File: src/rtl/mult_seq.sv
// Sequential shift-add multiplier for MULT/MULTU, 2*WIDTH-bit product split into hi/lo.
// Latency: res_valid rises WIDTH+1 edges after the accepting edge; accepts no closer than WIDTH+3 cycles.
// Backpressure: start_ready only in IDLE; the result is held in DONE until res_ready.
module mult_seq #(
  parameter int WIDTH = 32
) (
  input  logic             clk,
  input  logic             rst_n,
  input  logic             start_valid,
  output logic             start_ready,
  input  logic             is_signed,
  input  logic [WIDTH-1:0] op_a,
  input  logic [WIDTH-1:0] op_b,
  output logic             res_valid,
  input  logic             res_ready,
  output logic [WIDTH-1:0] hi,
  output logic [WIDTH-1:0] lo,
  output logic             busy
);

  localparam int CW = $clog2(WIDTH + 1);

  typedef enum logic [1:0] {
    S_IDLE = 2'd0,
    S_CALC = 2'd1,
    S_FIX  = 2'd2,
    S_DONE = 2'd3
  } state_t;

  state_t             r_state;
  logic [WIDTH-1:0]   r_mcand;
  logic [WIDTH-1:0]   r_mplier;
  logic [WIDTH-1:0]   r_acc;
  logic               r_neg;
  logic [CW-1:0]      r_count;
  logic [WIDTH-1:0]   r_hi;
  logic [WIDTH-1:0]   r_lo;
  logic               r_res_valid;
  logic               r_start_ready;
  logic               r_busy;

  logic [WIDTH-1:0]   w_abs_a;
  logic [WIDTH-1:0]   w_abs_b;
  logic               w_neg;
  logic [WIDTH:0]     w_sum;
  logic [2*WIDTH-1:0] w_prod;
  logic [2*WIDTH-1:0] w_prod_fix;

  // Operand magnitudes (signed mode only) and product sign. The most negative
  // value negates to itself, which is its correct magnitude read as unsigned.
  always_comb begin
    w_abs_a = op_a;
    w_abs_b = op_b;
    if (is_signed && op_a[WIDTH-1]) w_abs_a = ~op_a + 1'b1;
    if (is_signed && op_b[WIDTH-1]) w_abs_b = ~op_b + 1'b1;
    w_neg = is_signed & (op_a[WIDTH-1] ^ op_b[WIDTH-1]);
  end

  // One add per iteration with carry-out; the carry becomes the top accumulator bit after the shift.
  always_comb begin
    w_sum = {1'b0, r_acc};
    if (r_mplier[0]) w_sum = {1'b0, r_acc} + {1'b0, r_mcand};
  end

  // Final product, re-signed with a full-width two's complement when operand signs differ.
  always_comb begin
    w_prod     = {r_acc, r_mplier};
    w_prod_fix = w_prod;
    if (r_neg) w_prod_fix = ~w_prod + 1'b1;
  end

  // Control FSM with datapath registers and registered handshake outputs.
  always_ff @(posedge clk or negedge rst_n) begin
    if (!rst_n) begin
      r_state       <= S_IDLE;
      r_mcand       <= '0;
      r_mplier      <= '0;
      r_acc         <= '0;
      r_neg         <= 1'b0;
      r_count       <= '0;
      r_hi          <= '0;
      r_lo          <= '0;
      r_res_valid   <= 1'b0;
      r_start_ready <= 1'b1;
      r_busy        <= 1'b0;
    end else begin
      case (r_state)
        S_IDLE: begin
          if (start_valid) begin
            r_mcand       <= w_abs_a;
            r_mplier      <= w_abs_b;
            r_neg         <= w_neg;
            r_acc         <= '0;
            r_count       <= CW'(WIDTH - 1);
            r_start_ready <= 1'b0;
            r_busy        <= 1'b1;
            r_state       <= S_CALC;
          end
        end
        S_CALC: begin
          // Fixed iteration count: no early exit on small multipliers.
          r_acc    <= w_sum[WIDTH:1];
          r_mplier <= {w_sum[0], r_mplier[WIDTH-1:1]};
          r_count  <= r_count - 1'b1;
          if (r_count == '0) r_state <= S_FIX;
        end
        S_FIX: begin
          r_hi        <= w_prod_fix[2*WIDTH-1:WIDTH];
          r_lo        <= w_prod_fix[WIDTH-1:0];
          r_res_valid <= 1'b1;
          r_state     <= S_DONE;
        end
        S_DONE: begin
          // A start offered on this edge is not taken: start_ready is still low.
          if (res_ready) begin
            r_res_valid   <= 1'b0;
            r_start_ready <= 1'b1;
            r_busy        <= 1'b0;
            r_state       <= S_IDLE;
          end
        end
        default: begin
          r_state       <= S_IDLE;
          r_res_valid   <= 1'b0;
          r_start_ready <= 1'b1;
          r_busy        <= 1'b0;
        end
      endcase
    end
  end

  assign start_ready = r_start_ready;
  assign res_valid   = r_res_valid;
  assign busy        = r_busy;
  assign hi          = r_hi;
  assign lo          = r_lo;

endmodule

File: config.mk
export PLATFORM = ihp-sg13g2
export DESIGN_NAME = mult_seq
export DESIGN_NICKNAME = d
export VERILOG_FILES = /design/src/rtl/mult_seq.sv
export SDC_FILE = /design/constraint.sdc
export NUM_CORES = 1
export LEC_CHECK = 0
export BUFFER_PORTS_ARGS = -buffer_cell sg13g2_buf_1
export CORE_MARGIN = 20
export CORE_UTILIZATION = 45
export DETAILED_ROUTE_END_ITERATION = 10
export PLACE_DENSITY = 0.72
export SKIP_CTS_REPAIR_TIMING = 1
export SLEW_MARGIN = 40
export SYNTH_ARGS = -nofsm -noshare
export SYNTH_HDL_FRONTEND = slang
export SYNTH_SLANG_ARGS = --single-unit
File: constraint.sdc
create_clock -name clk -period 7.7 [get_ports clk]
set_input_delay 0 -clock clk [delete_from_list [all_inputs] [get_ports clk]]
set_output_delay 0 -clock clk [all_outputs]
set_load 0.01 [all_outputs]
==> After elaboration in Yosys (flattened, before gate mapping) <==
Index checks and enable logic that the tools add are counted.
{ "word_totals": {"regBits": 172, "latchBits": 0, "ram_bits": 0, "romBits": 0, "inputBits": 69, "output_inout_bits": 67, "elab_cells": 60, "memories": 0} }
{ "classes": {"add_sub_neg": 5, "multipliers": 0, "div": 0, "order_cmp": 0, "eq_ne": 6, "n_shift": 0, "muxes": 21, "bitwise": 5, "reduce_logical": 12} }
{ "op_table": {"columns": ["operator", "n"], "rows": [
  ["2-to-1 mux 32 bit", 4],
  ["case mux 32 bit (2 select lines)", 2],
  ["adder 32 x 1 -> 32 bit, second input constant", 2],
  ["adder 64 x 1 -> 64 bit, second input constant", 1],
  ["2-to-1 mux 64 bit", 1],
  ["NOT 32 bit", 2],
  ["NOT 64 bit", 1],
  ["adder 32 x 32 -> 33 bit", 1],
  ["2-to-1 mux 33 bit", 1],
  ["case mux 6 bit (2 select lines)", 1],
  ["case mux 2 bit (4 select lines)", 1],
  ["zero test 6 bit", 1],
  ["2-to-1 mux 2 bit", 3],
  ["2-to-1 mux 6 bit", 1],
  ["!= test 2 bit, second input constant", 3],
  ["case mux 1 bit (2 select lines)", 3],
  ["AND reduction 2 bit", 3],
  ["AND reduction 3 bit", 2],
  ["nonzero test 2 bit", 3],
  ["subtractor 6 x 1 -> 6 bit, second input constant", 1],
  ["== test 2 bit, second input constant", 2],
  ["2-to-1 mux 1 bit", 4],
  ["== test 2 x 1 -> 1 bit, second input constant", 1],
  ["logical AND 1 bit", 2],
  ["other kinds (3)", 3]
]} }

==> Logic depth before layout (Yosys ltp) <==
Gate-level depths: netlist (run 1).
{ "depth": {"word_depth": 5, "ltp_mapped": 19} }

==> Worst setup path after synthesis (run 1) <==
No wires, ideal clock.
{ "synth_timing": {"path_kind": "register -> register", "from": "register r_mplier[1]", "to": "register r_hi[31] (netlist: hi[31])", "setup_time_ps": 126, "t_arrival_ps": 2762, "path_slack_ps": 4812, "stages_incl_launch_ff": 20, "synth_period_minus_slack_ps": 2888, "path_cell_list": "dfrbpq_1 buf_8 or4_1 buf_4 or4_2 nor4_2 nand4_1 nor4_2 nand4_1 buf_4 or4_1 buf_4 or4_1 buf_4 or3_2 or4_2 or3_1 o21ai_1 xnor2_1 o21ai_1"} }
{ "synth_between": {"elab_chain_cells": 3} }
{ "synth_lines": {"columns": ["item", "line", "text"], "rows": [
  ["from (decl)", "32", "logic [WIDTH-1:0] r_mplier;"],
  ["from (signal assigned)", "91", "r_mplier <= w_abs_b;"],
  ["from (signal assigned)", "103", "r_mplier <= {w_sum[0], r_mplier[WIDTH-1:1]};"],
  ["NOT 64 bit", "69", "if (r_neg) w_prod_fix = ~w_prod + 1'b1;"],
  ["adder 64 x 1 -> 64 bit", "69", null],
  ["2-to-1 mux 64 bit", "69", null],
  ["to (signal assigned)", "108", "r_hi <= w_prod_fix[2*WIDTH-1:WIDTH];"],
  ["to (decl)", "36", "logic [WIDTH-1:0] r_hi;"]
]} }
No other way between the ends.
A chain may end at the register's enable or synchronous reset.

==> Worst setup path in the final report (run 1) <==
Same ends and word-level chain as after synthesis.

==> results of run 1 <==
-- per-layer routing --
layer | track usage [%] | share of wire, % | wire length [microns] | vias to the layer above
Metal5 | 0 | 0 | 0 | -
Metal4 | 0.2528 | 4.3 | 1764 | 0
Metal3 | 13.25 | 43 | 17810 | 268
Metal2 | 21.13 | 52 | 21510 | 4551
Metal1 | - | - | - | 5150
-- Yosys cell counts (all sizes together), types with 3 or more instances --
master | count | share of area [%]
or4 | 13 | 0.98
dfrbpq | 172 | 43
and2 | 16 | 0.73
nor3 | 21 | 1.0
nand4 | 13 | 0.71
nor2b | 13 | 0.60
nand3 | 19 | 0.87
nor4 | 17 | 1.0
xnor2 | 98 | 7.2
inv | 78 | 2.1
or2 | 32 | 1.5
xor2 | 86 | 6.3
or3 | 10 | 0.67
a221oi | 5 | 0.37
a22oi | 63 | 3.5
o21ai | 209 | 9.6
nand2 | 215 | 7.9
buf | 124 | 5.3
nand3b | 6 | 0.38
nor2 | 75 | 2.7
a21o | 14 | 0.90
and3 | 3 | 0.19
a21oi | 39 | 1.8
nand2b | 17 | 0.78
-- sequential cells by signal, summed over array words and instances (netlist names) --
| signal | cells |
|---|---|
| res_valid | 1 |
| r_state | 2 |
| hi | 32 |
| r_acc | 32 |
| lo | 32 |
| r_mplier | 32 |
| r_neg | 1 |
| r_mcand | 32 |
| start_ready | 1 |
| busy | 1 |
| r_count | 6 |
-- kinds of logic (layout without fill, tap and decap cells) --
group / after synthesis / after routing
xor gates and xnor gates: 184 / 184
DFF: 172 / 172
muxes: 2 / 2
buffers and inverters: 202 / 459
AOI/OAI and AO/OA: 330 / 330
and+or+nand+nor: 472 / 472
-- worst max-delay path: stages (launching register included) --
cell      delay (ns)
dfrbpq_1        0.21
or4_1           0.26
or4_2           0.23
nor4_2          0.17
nand4_1         0.28
nor4_2          0.19
nand4_1         0.31
or4_1           0.35
or4_1           0.27
or3_2           0.20
or4_2           0.23
or3_1           0.15
o21ai_1         0.10
xnor2_1         0.11
o21ai_1         0.06
-- stage by stage --
step	std cells	total power, mW
finish	1619	4.425
global route	1619	4.684
CTS	1551	4.406
detailed placement	1490	3.474
global placement	1490	3.428
floorplan	1362	3.098
-- where the power goes --
part / internal [mW] / total, mW / switching, mW
Sequential: 1.79 / 2.06 / 0.269
Combinational: 0.628 / 1.44 / 0.814
Clock: 0.621 / 0.927 / 0.305
-- how the worst max path moves through the flow --
stage                                 start                  to  slack [ns]  cells after the start
global placement    r_mplier[1]$_DFFE_PN0P_  hi[31]$_DFFE_PN0P_        4.56                     14
floorplan           r_mplier[1]$_DFFE_PN0P_  hi[31]$_DFFE_PN0P_        4.81                     19
global route        r_mplier[1]$_DFFE_PN0P_  hi[31]$_DFFE_PN0P_        4.22                     14
CTS                 r_mplier[1]$_DFFE_PN0P_  hi[31]$_DFFE_PN0P_        4.46                     14
finish              r_mplier[1]$_DFFE_PN0P_  hi[31]$_DFFE_PN0P_        4.46                     14
detailed placement  r_mplier[1]$_DFFE_PN0P_  hi[31]$_DFFE_PN0P_        4.48                     14
-- final cells by class --
class                   count  area, sq um  area share [%]
flip-flops and latches    172         8426           36.22
multi-input cells         988         9905           42.58
inverters                  78        424.6           1.825
clock buffers              49         1504           6.465
repair buffers            320         2939           12.63
clock inverters            12        65.32          0.2808
==> metrics, run 1 <==
outcome finished, violations left; failing checks negative hold slack, max-fanout violations; I/O Buffers 135; post-synthesis mux area share 0.1924%; MaxCap Viol Count 0; WP data arrival 3.49 ns; total congestion overflow 0; Total GRT Usage 8.443%; Slew Viols, Final 0; Routed wire per std cell 25.38 microns; Seq cells post-synth 172; worst hold path type input pin to register; setup TNS 0 ns; Hold EP r_mplier[2]$_DFFE_PN0P_; yosys warns 1; Reg-to-Reg Start r_mplier[1]$_DFFE_PN0P_; unrepaired setup endpoints after global routing false; die area 62400 sq um; FF-to-FF setup slack 4.46 ns; Netlist cell types 35; Tmin final 3.243 ns; critical path type register to register; clock skew 0.01117 ns; fin area 23260 sq um; initial core utilization 46.37%; XOR/XNOR share of the synthesized area 13.49%; GP Congestion 0.5032; Tightest Pin Transition 0.3406 ns; CP required 7.95 ns; Primary FF master, synth dfrbpq_1; Num CTS Buffers 49; Simple-Gate Fraction of Synth Area 20.25%; Area growth, synth to finish 17.45%; Slew headroom 86.42%; cell count after synthesis 1362; syn nets 1431; Max Clk Rate 308.3 MHz; share of cells above drive strength 1 3.953%; largest net degree at the start of global routing 17; Root Driver buf_8; Final setup viols 0; Routed WL 41090 microns; drt first pass iters 4; Max clock buf depth 3; Core Box Area 42720 sq um; CTS tree built; Static Leak 1369 nW; Compound-Gate Fraction of Synth Area 16.07%; final antenna-violating net count 0; drt initial violations 525; element type at the critical path end register; I/O pin cnt 136; Cells on Worst Hold Path 5; via/cell ratio 6.158; vias in the first global route 9522; Pwr Density 190.2 nW/um^2; Final WS setup 4.457 ns; Core Util, Final 54.46%; FF-to-FF path depth 14; Avg Cell Area, Syn 14.54 sq um; reg2reg end hi[31]$_DFFE_PN0P_; HP Start op_b[2]; drc violations 0; Die X 249.8 microns; first-pass GRT wire length 62080 microns; Clock transition at path regs 0.03 ns; Post-Place Worst Slack 4.478 ns; number of antenna violations at the first check in global routing 0; Final period util 42.12%; detailed placer's ending HPWL 31880 microns; most frequent cells in the layout buf_1 (252), nand2_1 (215), o21ai_1 (209); largest family of logic cells by synthesized area simple AND/OR/NAND/NOR gates; tap cells 0; Area after DPL 20580 sq um; Startpoint Class register; via count 9969; CP max FO 6; Layout fillers 2354; nets 1678; diodes inserted 0; sequential area share after synthesis 42.54%; Die Y 249.8 microns; Hold Violations, Final 2; clock net sink count 172; Clk Latency, worst-skew pair 0.38 ns; commonest non-fill, non-tap cell in the layout buf_1; Min Hold Slack -0.003770 ns; Synth Cell Area 19810 sq um; Row Count 54; H-tree depth 5; max-fanout violation count 1; Peak VDD IR 3991 uV
Power figures use the tool's default switching activity.
==> run 2, diff against run 1 <==
==> constraint.sdc (replaced) <==
create_clock -name clk -period 3.4 [get_ports clk]
set_input_delay 0 -clock clk [delete_from_list [all_inputs] [get_ports clk]]
set_output_delay 0 -clock clk [all_outputs]
set_load 0.01 [all_outputs]
==> run 2 against run 1 <==
Net effect: the flow still finishes with violations (negative hold slack, max-fanout violations); critical path depth increased by 1; cell count rose by 0.12%; setup slack got worse by 4.2 ns; global-route usage barely moved; count of clock-buffer cells in the layout unchanged; register-to-register slack worse by 4.2 ns; largest cell class unchanged; final area about the same; non-clock buffer count is 2 higher; clock power up 120%; maximum frequency is 2.6% higher.
==> metrics, run 2 (synthesized netlist as in run 1, its figures left out) <==
CP dominant cell by count or4_1; Final period util 93.01% (+51 points); Routed wire per std cell 25.17 microns (-0.82%); register area 8426 sq um (unchanged); Tightest Pin Transition 0.4022 ns (+0.06158 ns); diodes inserted 0 (unchanged); Total GRT Usage 8.438% (about the same); Die X 249.8 microns (unchanged); clock skew 0.006068 ns (-0.005097 ns); multi-input logic area 9905 sq um (unchanged); die area 62400 sq um (unchanged); Max clock buf depth 3 (unchanged); nets 1680 (+0.12%); Buf+Inv Stages, Crit Path 1 (+1); Net Sw Frac 31.20% (-0.16 points); Int Pwr 6.872 mW (+130%); CTS tree built; GP Congestion 0.5051 (+0.38%); Slew headroom 83.96% (-2.5 points); Tmin final 3.162 ns (-0.08094 ns); fin area 23270 sq um (about the same); first-pass GRT wire length 62210 microns (+0.21%); outcome finished, violations left; CP peak stage delay 0.33 ns (-0.02 ns); total stage count of the critical path 15 (+1); tap cells 0 (unchanged); NetSw 3.117 mW (+120%); most frequent cells in the layout buf_1 (254), nand2_1 (215), o21ai_1 (209); setup TNS 0 ns (unchanged); Clock transition at path regs 0.03 ns (about the same); Static Leak 1353 nW (-1.1%); H-tree depth 5 (unchanged); Area growth, synth to finish 17.49% (about the same); Core Util, Final 54.48% (about the same); Final WS setup 0.2376 ns (-4.219 ns); clock net sink count 172 (unchanged); I/O Buffers 135 (unchanged); Row Count 54 (unchanged); part of the power in registers 46.4% (about the same); initial core utilization 46.37% (unchanged); drt initial violations 542 (+3.2%); Max Clk Rate 316.2 MHz (+2.6%); critical path type register to register; delay-heaviest family, CP simple AND/OR/NAND/NOR gates; Die Y 249.8 microns (unchanged); max-fanout violation count 1 (unchanged); final antenna-violating net count 0 (unchanged); total congestion overflow 0 (unchanged); CP Cell Sequence or4_1 -> or4_2 -> nor4_2 -> nand4_1 -> buf_2 -> nor4_2 -> nand4_1 -> or4_1 -> or4_1 -> or3_2 -> or4_2 -> or3_1 -> o21ai_1 -> xnor2_1 -> o21ai_1; Post-Place Worst Slack 0.2457 ns (-4.232 ns); FF-to-FF path depth 15 (+1); largest net degree at the start of global routing 17 (unchanged); Area after DPL 20600 sq um (about the same); drt first pass iters 5 (+1); Slew Viols, Final 0 (unchanged); detailed placer's ending HPWL 31990 microns (+0.36%); MaxCap Viol Count 0 (unchanged); clock share of power 20.8% (about the same); share of cells above drive strength 1 4.010% (+0.057 points); Root Driver buf_8; unrepaired setup endpoints after global routing false; Final setup viols 0 (unchanged); Num CTS Buffers 49 (unchanged); Peak VDD IR 10150 uV (+150%); WP data arrival 3.40 ns (-0.09 ns); via count 9780 (-1.9%); Pwr Density 429.3 nW/um^2 (+130%); I/O pin cnt 136 (unchanged); Layout fillers 2384 (+1.3%); Core Box Area 42720 sq um (unchanged); commonest non-fill, non-tap cell in the layout buf_1; CP max FO 6 (unchanged); drc violations 0 (unchanged); failing checks negative hold slack, max-fanout violations; Comb power frac 32.7% (about the same); FF-to-FF setup slack 0.24 ns (-4.22 ns); Clk Latency, worst-skew pair 0.38 ns (about the same); element type at the critical path end register; CP required 3.64 ns (-4.31 ns); via/cell ratio 6.033 (-2.0%); number of antenna violations at the first check in global routing 0 (unchanged); Cells on Worst Hold Path 5 (unchanged); Min Hold Slack -0.02586 ns (-0.02209 ns); critical-path cell with the highest stage delay or4_1; Startpoint Class register; Hold Violations, Final 2 (unchanged); worst hold path type input pin to register; vias in the first global route 9463 (-0.62%); Routed WL 40800 microns (-0.70%)
[run 2: cell count changes in the layout (fill, tap and decap cells not counted), sizes merged]
cell         delta
buf             +3
dlygate4sd3     -1
[run 2: through the flow]
step / std cells / hold WS, ns / power, mW
5_1_grt: 1621 / 0.0001819 / 10.60
3_3_place_gp: 1492 / 0.2306 / 7.760
2_1_floorplan: 1362 / 0.09701 / 7.015
4_1_cts: 1553 / -0.1624 / 9.966
6_report: 1621 / -0.02586 / 9.990
3_5_place_dp: 1492 / 0.2349 / 7.863
[run 2: layout make-up]
class	count	share of cell area, %
Multi-Input combinational cell	988	42.56
Clock inverter	12	0.2807
Clock buffer	49	6.463
Timing Repair Buffer	322	12.66
Sequential cell	172	36.21
Inverter	78	1.824
[run 2: power groups by stage]
| stage | registers (mW) | logic [mW] | clock network, mW |
|---|---|---|---|
| final | 4.64 | 3.27 | 2.08 |
| after detailed placement | 4.67 | 3.20 | 0 |
| after global placement | 4.64 | 3.12 | 0 |
| after floorplan | 4.39 | 2.63 | 0 |
| after global routing | 4.75 | 3.67 | 2.18 |
| after CTS | 4.65 | 3.22 | 2.10 |
[run 2: tightest hold or removal path: stages]
cell and delay (ns):
buf_1 0.08, xnor2_1 0.09, a22oi_1 0.05, nor2_1 0.06, a21oi_1 0.04
[run 2: final timing paths]
path,start,to
min in group asynchronous,rst_n,r_mplier[22]$_DFFE_PN0P_
worst min register to register,lo[17]$_DFFE_PN0P_,lo[17]$_DFFE_PN0P_
worst max register to register,r_mplier[1]$_DFFE_PN0P_,hi[31]$_DFFE_PN0P_
worst min-delay path,op_b[8],r_mplier[8]$_DFFE_PN0P_
max in group asynchronous,rst_n,lo[0]$_DFFE_PN0P_
worst max-delay path,r_mplier[1]$_DFFE_PN0P_,hi[31]$_DFFE_PN0P_
[run 2: layer usage]
layer   routed length (microns)  track usage (%)  vias to the layer above
Metal5                       29                0                        -
Metal4                     1589           0.1404                        2
Metal3                    17320            13.03                      267
Metal2                    21860            21.51                     4358
Metal1                        -                -                     5153
